`src/rtl/debug_cmd_parser.sv`:
```
// Debug command parser: turns the one-byte command stream into registered
// control outputs. Optional echo channel enabled by `define DEBUG_CMD_ECHO_EN.
module debug_cmd_parser #(
  parameter int                         TIMEOUT_WIDTH     = 22,
  parameter logic [TIMEOUT_WIDTH-1:0]   TIMEOUT_TICKS     = 22'd2272727,
  parameter int                         RESET_PULSE_WIDTH = 5,
  parameter logic [RESET_PULSE_WIDTH-1:0] RESET_PULSE_TICKS = 5'd16
) (
  input  logic       clk_in,
  input  logic       reset,
  input  logic [7:0] cmd_byte,
  input  logic       cmd_pulse,
  output logic       reset_request,
  output logic [5:0] brightness_enable,
  output logic [2:0] rgb_enable,
  output logic       freeze,
  output logic       parser_busy,
  output logic [7:0] num_accepted,
  output logic [7:0] num_errors,
`ifdef DEBUG_CMD_ECHO_EN
  output logic [7:0] echo_byte,
  output logic       echo_valid,
`endif
  output logic [1:0] state_dbg
);

  localparam logic [1:0] ST_IDLE       = 2'd0;
  localparam logic [1:0] ST_WAIT_ARG   = 2'd1;
  localparam logic [1:0] ST_RESET_HOLD = 2'd2;

  localparam logic [7:0] OP_H     = 8'h48;
  localparam logic [7:0] OP_F     = 8'h46;
  localparam logic [7:0] OP_B     = 8'h42;
  localparam logic [7:0] OP_C     = 8'h43;
  localparam logic [7:0] ECHO_ERR = 8'h3F;

  localparam logic [TIMEOUT_WIDTH-1:0] TIMEOUT_LAST =
    TIMEOUT_TICKS - {{(TIMEOUT_WIDTH-1){1'b0}}, 1'b1};
  localparam logic [RESET_PULSE_WIDTH-1:0] HOLD_LOAD =
    RESET_PULSE_TICKS - {{(RESET_PULSE_WIDTH-1){1'b0}}, 1'b1};

  logic [1:0]                   state;
  logic [7:0]                   opcode;
  logic [TIMEOUT_WIDTH-1:0]     timeout_cnt;
  logic [RESET_PULSE_WIDTH-1:0] hold_cnt;

  assign state_dbg = state;

  function automatic logic [7:0] sat_inc(input logic [7:0] v);
    return (v == 8'hFF) ? v : v + 8'd1;
  endfunction

  // Handshake: cmd_byte is meaningful only in a cycle where cmd_pulse is high;
  // there is no back-pressure, so a pulse during RESET_HOLD is simply dropped.
  always_ff @(posedge clk_in or negedge reset) begin
    if (!reset) begin
      state             <= ST_IDLE;
      opcode            <= 8'h00;
      timeout_cnt       <= '0;
      hold_cnt          <= '0;
      reset_request     <= 1'b0;
      brightness_enable <= 6'h3F;
      rgb_enable        <= 3'h7;
      freeze            <= 1'b0;
      parser_busy       <= 1'b0;
      num_accepted      <= 8'h00;
      num_errors        <= 8'h00;
`ifdef DEBUG_CMD_ECHO_EN
      echo_byte         <= 8'h00;
      echo_valid        <= 1'b0;
`endif
    end else begin
`ifdef DEBUG_CMD_ECHO_EN
      echo_valid <= 1'b0;
`endif
      case (state)
        ST_IDLE: begin
          if (cmd_pulse) begin
            case (cmd_byte)
              OP_H: begin
                state         <= ST_RESET_HOLD;
                parser_busy   <= 1'b1;
                hold_cnt      <= HOLD_LOAD;
                reset_request <= 1'b1;
                num_accepted  <= sat_inc(num_accepted);
`ifdef DEBUG_CMD_ECHO_EN
                echo_byte     <= OP_H;
                echo_valid    <= 1'b1;
`endif
              end
              OP_F: begin
                freeze       <= ~freeze;
                num_accepted <= sat_inc(num_accepted);
`ifdef DEBUG_CMD_ECHO_EN
                echo_byte    <= OP_F;
                echo_valid   <= 1'b1;
`endif
              end
              OP_B, OP_C: begin
                opcode      <= cmd_byte;
                timeout_cnt <= '0;
                state       <= ST_WAIT_ARG;
                parser_busy <= 1'b1;
              end
              default: begin
                num_errors <= sat_inc(num_errors);
`ifdef DEBUG_CMD_ECHO_EN
                echo_byte  <= ECHO_ERR;
                echo_valid <= 1'b1;
`endif
              end
            endcase
          end
        end

        ST_WAIT_ARG: begin
          // A pulse in the final timeout cycle still wins over the timeout.
          if (cmd_pulse) begin
            if (opcode == OP_B) brightness_enable <= cmd_byte[5:0];
            else                rgb_enable        <= cmd_byte[2:0];
            num_accepted <= sat_inc(num_accepted);
            state        <= ST_IDLE;
            parser_busy  <= 1'b0;
`ifdef DEBUG_CMD_ECHO_EN
            echo_byte    <= opcode;
            echo_valid   <= 1'b1;
`endif
          end else if (timeout_cnt == TIMEOUT_LAST) begin
            num_errors  <= sat_inc(num_errors);
            state       <= ST_IDLE;
            parser_busy <= 1'b0;
`ifdef DEBUG_CMD_ECHO_EN
            echo_byte   <= ECHO_ERR;
            echo_valid  <= 1'b1;
`endif
          end else begin
            timeout_cnt <= timeout_cnt + {{(TIMEOUT_WIDTH-1){1'b0}}, 1'b1};
          end
        end

        ST_RESET_HOLD: begin
          if (hold_cnt == '0) begin
            reset_request <= 1'b0;
            state         <= ST_IDLE;
            parser_busy   <= 1'b0;
          end else begin
            hold_cnt <= hold_cnt - {{(RESET_PULSE_WIDTH-1){1'b0}}, 1'b1};
          end
        end

        default: begin
          state         <= ST_IDLE;
          parser_busy   <= 1'b0;
          reset_request <= 1'b0;
        end
      endcase
    end
  end

endmodule

```
`config.mk`:
```
export PLATFORM = asap7
export DESIGN_NAME = debug_cmd_parser
export DESIGN_NICKNAME = d
export VERILOG_FILES = /design/src/rtl/debug_cmd_parser.sv
export SDC_FILE = /design/constraint.sdc
export NUM_CORES = 1
export LEC_CHECK = 0
export BUFFER_PORTS_ARGS = -buffer_cell BUFx4_ASAP7_75t_R
export CORE_MARGIN = 1
export CORE_UTILIZATION = 55
export CORNER = WC
export CTS_BUF_LIST = BUFx4_ASAP7_75t_R
export DETAILED_ROUTE_END_ITERATION = 8
export PLACE_DENSITY_LB_ADDON = 0.3
export SETUP_SLACK_MARGIN = 20.0
export SLEW_MARGIN = 15
export SYNTH_ARGS = -nofsm -noshare
export SYNTH_HDL_FRONTEND = slang
export SYNTH_SLANG_ARGS = --single-unit
```
`constraint.sdc`:
```
# times in ps, capacitances in fF
create_clock -name clk_in -period 680 [get_ports clk_in]
set_clock_uncertainty 10 [all_clocks]
set_input_delay 136 -clock clk_in [delete_from_list [all_inputs] [get_ports clk_in]]
set_output_delay 136 -clock clk_in [all_outputs]
set_load 0.5 [all_outputs]
```
==> impl_results.md, run 1 <==
* Status: complete, no violations
* Most instantiated library cell after synthesis: DFFASRHQNx1_ASAP7_75t_R
* Dominant combinational cell family by area after synthesis: simple AND/OR/NAND/NOR gates
* Power dissipated by switching net loads at 0.0725 mW
* Floorplan die area at 135 sq um
* Worst slack at placement at 90.2 ps
* Slew of the pin with the lowest slew margin at 282 ps
* Clock tree from TritonCTS: done
* Cts-stage hold buffer count at 0
* Arithmetic-cell share of the synthesized area counting full adders, half adders and majority gates at 0
* Inserted Diodes at 0
* Routed wirelength normalized by instance count at 1.69 um
* M2 layer wirelength in the final routing at 344 um
* Area share of xor/xnor cells in the synthesized design at 0.0410
* Origin of the critical flop-to-flop path: timeout_cnt[0]$_DFFE_PN0P_
* Core outline area at 90.3 sq um
* Net count, final at 465
* Maximum number of pins on one net before global-route repair at 66
* Top cells by count, synth: DFFASRHQNx1_ASAP7_75t_R, INVx1_ASAP7_75t_R, NOR2x1_ASAP7_75t_R, OR3x1_ASAP7_75t_R, AO21x1_ASAP7_75t_R
* Total power divided by cell area at 3920 mW/mm^2
* Peak ir drop on the vdd network at 1.51 mV
* Sum of overflow across all layers after global routing at 0
* # placed instances at 513
* Cts bufs inserted at 9
* Post-DP HPWL at 647 um
* Type of origin of the critical path: flip-flop
* Final worst path period need at 597 ps
* Share of total power in sequential cells at 0.491
* Number of core rows at 35
* Via count of the first global-routing pass at 3209
* Max-capacitance violation count at 0
* Critical path start-end classification: flip-flop to flip-flop
* Signed area change from the synthesized netlist to the final layout at 18.2%
* Die Y at 11.6 um
* Vias per inst at 6.54
* Endpoints failing setup at 0
* Count of fill cells added during filler insertion at 463
* Unique masters post-synth at 29
* Switching part of the total at 0.308
* Sink count of the clock tree at 65
* Clk Tree Root Cell: BUFx4_ASAP7_75t_R
* Port Buffer Count at 40
* Area share of the largest cell type after synthesis at 0.485
* Total negative slack for setup checks at 0 ps
* Leakage power of the design at 577 nW
* Combinational power share at 0.268
* Clock insertion delay at the later pin of the skew report at 90 ps
* Endpoint of the worst-slack reg-to-reg timing path: timeout_cnt[21]$_DFFE_PN0P_
* Most frequently used flop master after synthesis: DFFASRHQNx1_ASAP7_75t_R
* Count of unresolved DRC violations after routing at 0
* Fraction of the yosys area taken by sequential cells at 0.485
* Combined global-route utilization of all metal layers at 0.0846
* Wire length of the first global-routing pass at 1500 um
* Dominant cells by area after synthesis: DFFASRHQNx1_ASAP7_75t_R, INVx1_ASAP7_75t_R, NOR2x1_ASAP7_75t_R
* Max Fanout on Critical Path at 11
* Number of hold violations in the final report at 0
* Crit path arrival time at 645 ps
* I/O Pins at 41
* Routed Wire Length at 892 um
* Async set-or-reset flop fraction in the synthesized netlist at 1.00
* Width of the die at 11.6 um
* Kind of capture point of the worst setup path: flip-flop
* Number of instances in the synthesized netlist at 353
* Clock power frac at 0.241
* M3 Routed Length at 454 um
* First-pass iteration count of the detailed router at 3
* Internal power component at 0.162 mW
* Global placement routability congestion at 0.578
* Depth of the CTS H-tree at 3
* Core occupancy in the finished layout at 0.665
* Wire length on M4 at 70 um
* Initial cell density of the core at 0.562
* Vias at 3461
* Worst Hold Endpoint: num_accepted[7]$_DFFE_PN0P_
* Syn Area/Cell at 0.144 sq um
* Area fraction in compound gates after synthesis at 0.174
* Fin cells at 529
* Achievable clock frequency at 1670 MHz
* Crit share post-route at 0.878
* Post-route antenna net violation count at 0
* Number of buffers inserted to repair setup after CTS at 0
* Start point of the worst min-delay path: num_accepted[7]$_DFFE_PN0P_
* Clock edge transition at the registers on the reported setup and hold paths at 32 ps
* Setup WS post-layout at 82.8 ps
* Clock Tree Buf Depth at 2
* Worst slew margin at 0.120
* Hold crit path type: flip-flop to flip-flop
* Fraction of the mapped netlist area in simple logic gates at 0.228
* Worst EP required at 727 ps
* Post-synthesis register bit count at 65
* Setup repair after global routing missed its margin: no
* Fraction of final layout cells with drive strength greater than 1 at 0.242
* WHS Path Cells at 1
* Area of the mapped netlist at 50.8 sq um
* Count of synthesis-stage warnings from yosys at 1
* Drt initial violations at 95
* Worst reg-to-reg setup slack at 83 ps
* Cell count of the worst reg-to-reg path at 6
* Cell type with the highest aggregate area in the netlist: DFFASRHQNx1_ASAP7_75t_R
* Resized Gates After CTS at 0
* Number of max-slew violations in the final report at 0
[power groups by stage]
stage	Clock [mW]	Sequential (mW)	Combinational [mW]
after floorplan	0	0.114	0.0418
after global placement	0	0.117	0.0623
after detailed placement	0	0.118	0.0633
after CTS	0.0571	0.116	0.0635
after global routing	0.0602	0.117	0.0669
final	0.0568	0.116	0.0630
[final cells by class]
type | count | area [sq um] | area share
clock inverters | 4 | 0.248 | 0.00413
multi-input cells | 218 | 22.5 | 0.375
tie cells | 65 | 2.84 | 0.0474
flip-flops and latches | 65 | 24.6 | 0.410
well taps | 70 | 2.04 | 0.0340
repair buffers | 41 | 4.16 | 0.0692
clock buffers | 12 | 1.22 | 0.0204
inverters | 54 | 2.36 | 0.0393
[state kept, by name, indices dropped and copies added, names as in the netlist]
| signal | count |
|---|---|
| timeout_cnt | 22 |
| num_accepted | 8 |
| num_errors | 8 |
| opcode | 8 |
| brightness_enable | 6 |
| hold_cnt | 5 |
| rgb_enable | 3 |
| state_dbg | 2 |
| freeze | 1 |
| parser_busy | 1 |
| reset_request | 1 |
[stage by stage]
| step | power [mW] | cell area [sq um] | hold WS (ps) |
|---|---|---|---|
| final | 0.235 | 60.0 | 72.2 |
| after global routing | 0.244 | 60.0 | 74.5 |
| after CTS | 0.236 | 60.0 | 72.7 |
| after detailed placement | 0.181 | 58.6 | 72.2 |
| after global placement | 0.179 | 58.6 | 71.2 |
| after floorplan | 0.156 | 53.6 | 67.6 |
[worst max-delay path, stage by stage, from the launching register on]
cell and delay [ps]:
DFFASRHQNx1_ASAP7_75t_R 129, OR4x1_ASAP7_75t_R 89, OR3x1_ASAP7_75t_R 69, OR4x1_ASAP7_75t_R 111, OR3x1_ASAP7_75t_R 77, OR3x1_ASAP7_75t_R 56, AOI22x1_ASAP7_75t_R 23
[metal layers]
layer  GRT usage  vias to the layer above  share of wire
M6             0                        0              0
M1             -                     1322              -
M2         0.195                     1925           0.39
M3         0.174                      186           0.51
M7             0                        -              0
M4        0.0198                       28          0.078
M5        0.0251                        0          0.025
[worst max-delay path by stage]
stage / start / end / cells after the start
finish: timeout_cnt[0]$_DFFE_PN0P_ / timeout_cnt[21]$_DFFE_PN0P_ / 6
detailed placement: timeout_cnt[0]$_DFFE_PN0P_ / timeout_cnt[21]$_DFFE_PN0P_ / 6
CTS: timeout_cnt[0]$_DFFE_PN0P_ / timeout_cnt[21]$_DFFE_PN0P_ / 6
floorplan: timeout_cnt[2]$_DFFE_PN0P_ / timeout_cnt[15]$_DFFE_PN0P_ / 8
global placement: timeout_cnt[0]$_DFFE_PN0P_ / timeout_cnt[21]$_DFFE_PN0P_ / 6
global route: timeout_cnt[0]$_DFFE_PN0P_ / timeout_cnt[21]$_DFFE_PN0P_ / 6
[cell families (layout without fill, tap and decap cells)]
logic type / Yosys count / count (layout)
AND/OR/NAND/NOR: 124 / 124
AO/OA/AOI/OAI: 81 / 81
buffers and inverters: 69 / 111
flip-flops: 65 / 65
XOR/XNOR: 13 / 13
other: 1 / 65
[placed cells by master, fill, tap and decap left out, types with 2 or more instances in the layout]
cell,instances
AND2x2_ASAP7_75t_R,10
AND3x1_ASAP7_75t_R,11
AND4x1_ASAP7_75t_R,8
AND5x1_ASAP7_75t_R,2
AO21x1_ASAP7_75t_R,24
AOI21x1_ASAP7_75t_R,9
AOI22x1_ASAP7_75t_R,4
BUFx4_ASAP7_75t_R,52
DFFASRHQNx1_ASAP7_75t_R,65
INVx1_ASAP7_75t_R,54
INVx2_ASAP7_75t_R,3
NAND2x1_ASAP7_75t_R,13
NOR2x1_ASAP7_75t_R,26
NOR3x1_ASAP7_75t_R,3
OA21x2_ASAP7_75t_R,22
OAI21x1_ASAP7_75t_R,16
OR2x2_ASAP7_75t_R,6
OR3x1_ASAP7_75t_R,26
OR4x1_ASAP7_75t_R,17
TIEHIx1_ASAP7_75t_R,65
XNOR2x2_ASAP7_75t_R,13
No activity file was read; power rests on OpenSTA's default activity.
==> inputs of run 2 (changes only) <==
--- a/config.mk
+++ b/config.mk
@@ -5,12 +5,12 @@
 export SDC_FILE = /design/constraint.sdc
 export NUM_CORES = 1
 export LEC_CHECK = 0
-export BUFFER_PORTS_ARGS = -buffer_cell BUFx4_ASAP7_75t_R
 export CORE_MARGIN = 1
 export CORE_UTILIZATION = 55
 export CORNER = WC
 export CTS_BUF_LIST = BUFx4_ASAP7_75t_R
 export DETAILED_ROUTE_END_ITERATION = 8
+export DONT_BUFFER_PORTS = 1
 export PLACE_DENSITY_LB_ADDON = 0.3
 export SETUP_SLACK_MARGIN = 20.0
 export SLEW_MARGIN = 15
==> constraint.sdc (replaced) <==
# times in ps, capacitances in fF
create_clock -name clk_in -period 550 [get_ports clk_in]
set_clock_uncertainty 10 [all_clocks]
set_input_delay 110 -clock clk_in [delete_from_list [all_inputs] [get_ports clk_in]]
set_output_delay 110 -clock clk_in [all_outputs]
set_load 0.5 [all_outputs]
==> run 2 against run 1 <==
Against the previous run: first-iteration DRC count decreased by 38%; flip-flop and latch count unchanged; fmax increased by 15%; cell area decreased by 5.2%; core utilization decreased by 3.4 points; non-clock buffer count decreased by 27; clock-buffer cell count decreased by 1; worst setup slack got worse by 50 ps; sequential share of layout area increased by 2.2 points; sequential power increased by 22%; combinational power decreased by 4.0%.
==> impl_results.md, run 2 (synthesis gave the netlist of run 1 again) <==
* Routed Wire Length at 870 um
* Routing layer with the top usage in global route: M2
* Setup WS post-layout at 32.5 ps
* Setup repair after global routing missed its margin: no
* Post-DP HPWL at 635 um
* Floorplan die area at 135 sq um
* Via count of the first global-routing pass at 3217
* M4 layer usage reported by global route at 0.0254
* Number of buffers inserted to repair setup after CTS at 0
* Post-route total power at 0.269 mW
* Clk Tree Root Cell: BUFx4_ASAP7_75t_R
* I/O Pins at 41
* Initial cell density of the core at 0.562
* Count of unresolved DRC violations after routing at 0
* Most frequent cells in the layout: DFFASRHQNx1_ASAP7_75t_R, TIEHIx1_ASAP7_75t_R, INVx1_ASAP7_75t_R, OR3x1_ASAP7_75t_R, NOR2x1_ASAP7_75t_R
* Wire length of the first global-routing pass at 1480 um
* Number of core rows at 35
* Final worst path period need at 518 ps
* Signed area change from the synthesized netlist to the final layout at 12.1%
* Max-capacitance violation count at 0
* Endpoints failing setup at 0
* Peak ir drop on the vdd network at 1.75 mV
* Worst EP required at 597 ps
* Number of max-slew violations in the final report at 0
* Kind of capture point of the worst setup path: flip-flop
* Inserted Diodes at 0
* Type of origin of the critical path: flip-flop
* Global placement routability congestion at 0.557
* Width of the die at 11.6 um
* Drt initial violations at 59
* Number of hold violations in the final report at 0
* Crit share post-route at 0.941
* Crit path arrival time at 564 ps
* Total power divided by cell area at 4730 mW/mm^2
* Vias per inst at 6.82
* Combined global-route utilization of all metal layers at 0.0821
* Achievable clock frequency at 1930 MHz
* Critical path start-end classification: flip-flop to flip-flop
* Depth of the CTS H-tree at 3
* Clock Tree Buf Depth at 2
* Count of fill cells added during filler insertion at 461
* Hold crit path type: input pin to flip-flop
* Clock tree from TritonCTS: done
* Number of flip-flops under the largest register name at 22
* Launching element of the worst setup path: timeout_cnt[18]$_DFFE_PN0P_
* Fraction of final layout cells with drive strength greater than 1 at 0.195
* Cts bufs inserted at 9
* Status: complete, no violations
* Leakage power of the design at 509 nW
* Max Fanout on Critical Path at 11
* Core outline area at 90.3 sq um
* Worst slew margin at 0.496
* Maximum number of pins on one net before global-route repair at 66
* Clock edge transition at the registers on the reported setup and hold paths at 33 ps
* Routed wirelength normalized by instance count at 1.74 um
* Origin of the critical flop-to-flop path: timeout_cnt[18]$_DFFE_PN0P_
* Global-route track usage on M3 at 0.165
* Net count, final at 438
* Global routing usage on M2 at 0.186
* Sink count of the clock tree at 65
* Port Buffer Count at 0
* Clock insertion delay at the later pin of the skew report at 90 ps
* Post-route antenna net violation count at 0
* Slew of the pin with the lowest slew margin at 161 ps
* Vias at 3415
* Worst slack at placement at 32.6 ps
* Sum of overflow across all layers after global routing at 0
* Worst reg-to-reg setup slack at 32 ps
* First-pass iteration count of the detailed router at 4
* Start point of the worst min-delay path: cmd_byte[5]
* Most flops, register: timeout_cnt
* Die Y at 11.6 um
-- run 2: through the flow --
step | setup TNS, ps | instances | cell area (sq um) | hold WS [ps] | util
2_1_floorplan | -3.44 | 417 | 53.6 | 57.2 | -
3_3_place_gp | 0 | 485 | 55.4 | 70.9 | 0.613
3_5_place_dp | 0 | 485 | 55.4 | 71.5 | 0.613
4_1_cts | 0 | 501 | 56.9 | 11.4 | 0.630
5_1_grt | 0 | 501 | 56.9 | 6.98 | 0.630
6_report | 0 | 501 | 56.9 | 12.2 | 0.630
-- run 2: per-layer routing --
layer  wire length, um  vias to the layer above
M7                   0                        -
M6                   0                        0
M5                  31                        0
M4                  87                       28
M3                 431                      192
M2                 320                     1928
M1                   -                     1267
-- run 2: repair_timing --
action / in CTS / in global routing
hold buffers: 1 / 0
endpoints found under the setup margin: 0 / 1
endpoints found under the hold margin: 65 / 0
-- run 2: area by class of cell --
class | instances | area [sq um] | share of cell area
multi-input combinational | 218 | 22.5 | 0.396
clock buffer | 11 | 1.12 | 0.0197
timing repair buffer | 14 | 1.14 | 0.0200
tie | 65 | 2.84 | 0.0499
sequential | 65 | 24.6 | 0.433
clock inverter | 4 | 0.248 | 0.00435
inverter | 54 | 2.36 | 0.0415
tap | 70 | 2.04 | 0.0359
-- run 2: worst paths after layout --
path,cells past startpoint,to
worst max register to register,7,timeout_cnt[21]$_DFFE_PN0P_
min in group asynchronous,1,state_dbg[0]$_DFFE_PN0P_
worst max-delay path,7,timeout_cnt[21]$_DFFE_PN0P_
worst min register to register,1,opcode[1]$_DFFE_PN0P_
max in group asynchronous,1,brightness_enable[2]$_DFFE_PN1P_
worst min-delay path,1,brightness_enable[5]$_DFFE_PN1P_
-- run 2: critical path, cell delays in order, from the launching register on --
cell and delay [ps]:
DFFASRHQNx1_ASAP7_75t_R 103, AND4x1_ASAP7_75t_R 52, AND5x1_ASAP7_75t_R 68, AND4x1_ASAP7_75t_R 61
OA21x2_ASAP7_75t_R 65, INVx1_ASAP7_75t_R 55, AND2x2_ASAP7_75t_R 47, AOI22x1_ASAP7_75t_R 20
-- run 2: report_power, final --
part | internal, mW | total [mW] | switching [mW]
Combinational | 0.0308 | 0.0605 | 0.0294
Clock | 0.0297 | 0.0676 | 0.0379
Sequential | 0.122 | 0.141 | 0.0192
Total | 0.182 | 0.269 | 0.0865
==> inputs of run 3 (changes only) <==
--- a/config.mk
+++ b/config.mk
@@ -5,6 +5,7 @@
 export SDC_FILE = /design/constraint.sdc
 export NUM_CORES = 1
 export LEC_CHECK = 0
+export CORE_ASPECT_RATIO = 0.5
 export CORE_MARGIN = 1
 export CORE_UTILIZATION = 55
 export CORNER = WC
==> run 3 against run 2 <==
Against the previous run: flip-flop and latch count unchanged; worst hold slack got worse by 1.8 ps; fmax grew 0.98%; power is 1.3% higher; cell count decreased by 4.2%; largest cell class unchanged.
==> impl_results.md, run 3 (synthesis gave the netlist of run 1 again) <==
* I/O Pins at 41
* Origin of the critical flop-to-flop path: timeout_cnt[3]$_DFFE_PN0P_
* Vias at 3437
* Leakage power of the design at 513 nW
* Family of cells with the greatest summed delay on the critical path: simple AND/OR/NAND/NOR gates
* Wire length of the first global-routing pass at 1480 um
* M2 layer wirelength in the final routing at 321 um
* Drt initial violations at 94
* Launching element of the worst setup path: timeout_cnt[3]$_DFFE_PN0P_
* Post-route antenna net violation count at 0
* Worst slew margin at 0.510
* Routed Wire Length at 901 um
* Count of unresolved DRC violations after routing at 0
* Signed area change from the synthesized netlist to the final layout at 11.0%
* Post-DP HPWL at 671 um
* Most frequent cells in the layout: DFFASRHQNx1_ASAP7_75t_R, TIEHIx1_ASAP7_75t_R, INVx1_ASAP7_75t_R, OR3x1_ASAP7_75t_R, NOR2x1_ASAP7_75t_R
* M3 Routed Length at 442 um
* Count of cell instances traversed by the critical path at 7
* Crit share post-route at 0.932
* Slew of the pin with the lowest slew margin at 157 ps
* Clock edge transition at the registers on the reported setup and hold paths at 32 ps
* Fraction of final layout cells with drive strength greater than 1 at 0.197
* Cts bufs inserted at 9
* Width of the die at 15.6 um
* First-pass iteration count of the detailed router at 2
* Combined global-route utilization of all metal layers at 0.0840
* Worst slack at placement at 33.2 ps
* WHS Path Cells at 1
* Peak ir drop on the vdd network at 1.18 mV
* Clock Tree Buf Depth at 2
* Slowest Stage Delay on Critical Path at 113 ps
* Max-capacitance violation count at 0
* Kind of capture point of the worst setup path: flip-flop
* Initial cell density of the core at 0.578
* Sum of buffers and inverters on the critical path at 1
* Routed wirelength normalized by instance count at 1.88 um
* Clock insertion delay at the later pin of the skew report at 93 ps
* Wire length on M4 at 103 um
* Final worst path period need at 513 ps
* Worst path cell trace: OR4x1 > OR3x1 > OR4x1 > BUFx2 > OR3x1 > NAND2x1 > AO32x1
* Number of flip-flops under the largest register name at 22
* Number of max-slew violations in the final report at 0
* Number of core rows at 24
* Via count of the first global-routing pass at 3127
* Endpoints failing setup at 0
* Status: complete, no violations
* Maximum number of pins on one net before global-route repair at 66
* Highest signal layer in the routed design: M5
* Clock tree from TritonCTS: done
* Achievable clock frequency at 1950 MHz
* Start point of the worst min-delay path: cmd_byte[2]
* Setup WS post-layout at 37.5 ps
* Setup repair after global routing missed its margin: no
* Total negative slack for setup checks at 0 ps
* Port Buffer Count at 0
* Inserted Diodes at 0
* Type of origin of the critical path: flip-flop
* Hold crit path type: input pin to flip-flop
* Clk Tree Root Cell: BUFx4_ASAP7_75t_R
* Die Y at 8.80 um
* Worst EP required at 606 ps
* Critical path start-end classification: flip-flop to flip-flop
* Critical-path cell with the highest stage delay: DFFASRHQNx1_ASAP7_75t_R
* Global placement routability congestion at 0.547
* Net count, final at 438
* Total power divided by cell area at 4830 mW/mm^2
* Floorplan die area at 137 sq um
* Depth of the CTS H-tree at 3
* Vias per inst at 7.16
* Core outline area at 87.8 sq um
* Sink count of the clock tree at 65
* Number of hold violations in the final report at 0
* Most flops, register: timeout_cnt
* Max Fanout on Critical Path at 7
* Number of buffers inserted to repair setup after CTS at 0
* Sum of overflow across all layers after global routing at 0
* Core occupancy in the finished layout at 0.642
* Fin Hold WS at 10.4 ps
* Crit path arrival time at 569 ps
* Cell count of the worst reg-to-reg path at 7
## run 3: metrics by stage
stage,area (sq um),total power [mW],std cells
2_1_floorplan,53.6,0.193,417
3_3_place_gp,54.7,0.199,463
3_5_place_dp,54.7,0.202,463
4_1_cts,56.4,0.273,480
5_1_grt,56.4,0.282,480
6_report,56.4,0.273,480
## run 3: power by group
part           switching [mW]  internal [mW]  total [mW]  leakage [nW]
Sequential             0.0195          0.122       0.141           170
Clock                  0.0395         0.0310      0.0705          23.8
Combinational          0.0298         0.0307      0.0609           318
Total                  0.0889          0.183       0.273           513
## run 3: cell type report
type / count / area (sq um)
Clock buffer: 11 / 1.12
Clock inverter: 5 / 0.379
Fill cell: 463 / 31.4
Inverter: 54 / 2.38
Multi-Input combinational cell: 218 / 22.5
Sequential cell: 65 / 24.6
Tap cell: 48 / 1.40
Tie cell: 65 / 2.84
Timing Repair Buffer: 14 / 1.14
## run 3: path summary, 6_finish.rpt
check / to / slack (ps)
setup / recovery: timeout_cnt[14]$_DFFE_PN0P_ / 37
hold / removal: brightness_enable[2]$_DFFE_PN1P_ / 10
setup reg to reg: timeout_cnt[14]$_DFFE_PN0P_ / 37
hold reg to reg: num_accepted[7]$_DFFE_PN0P_ / 70
max in group asynchronous: rgb_enable[0]$_DFFE_PN1P_ / 421
min in group asynchronous: timeout_cnt[3]$_DFFE_PN0P_ / 17
## run 3: routing by layer
metal  up-vias  global-route usage
M1        1268                   -
M2        1908               0.182
M3         221               0.163
M4          40              0.0416
M5           0              0.0260
M6           0                   0
M7           -                   0
## run 3: timing repair
| item | CTS | global route |
|---|---|---|
| setup endpoints to repair | 0 | 2 |
| hold buffers | 1 | 0 |
| endpoints found under the hold margin | 65 | 0 |
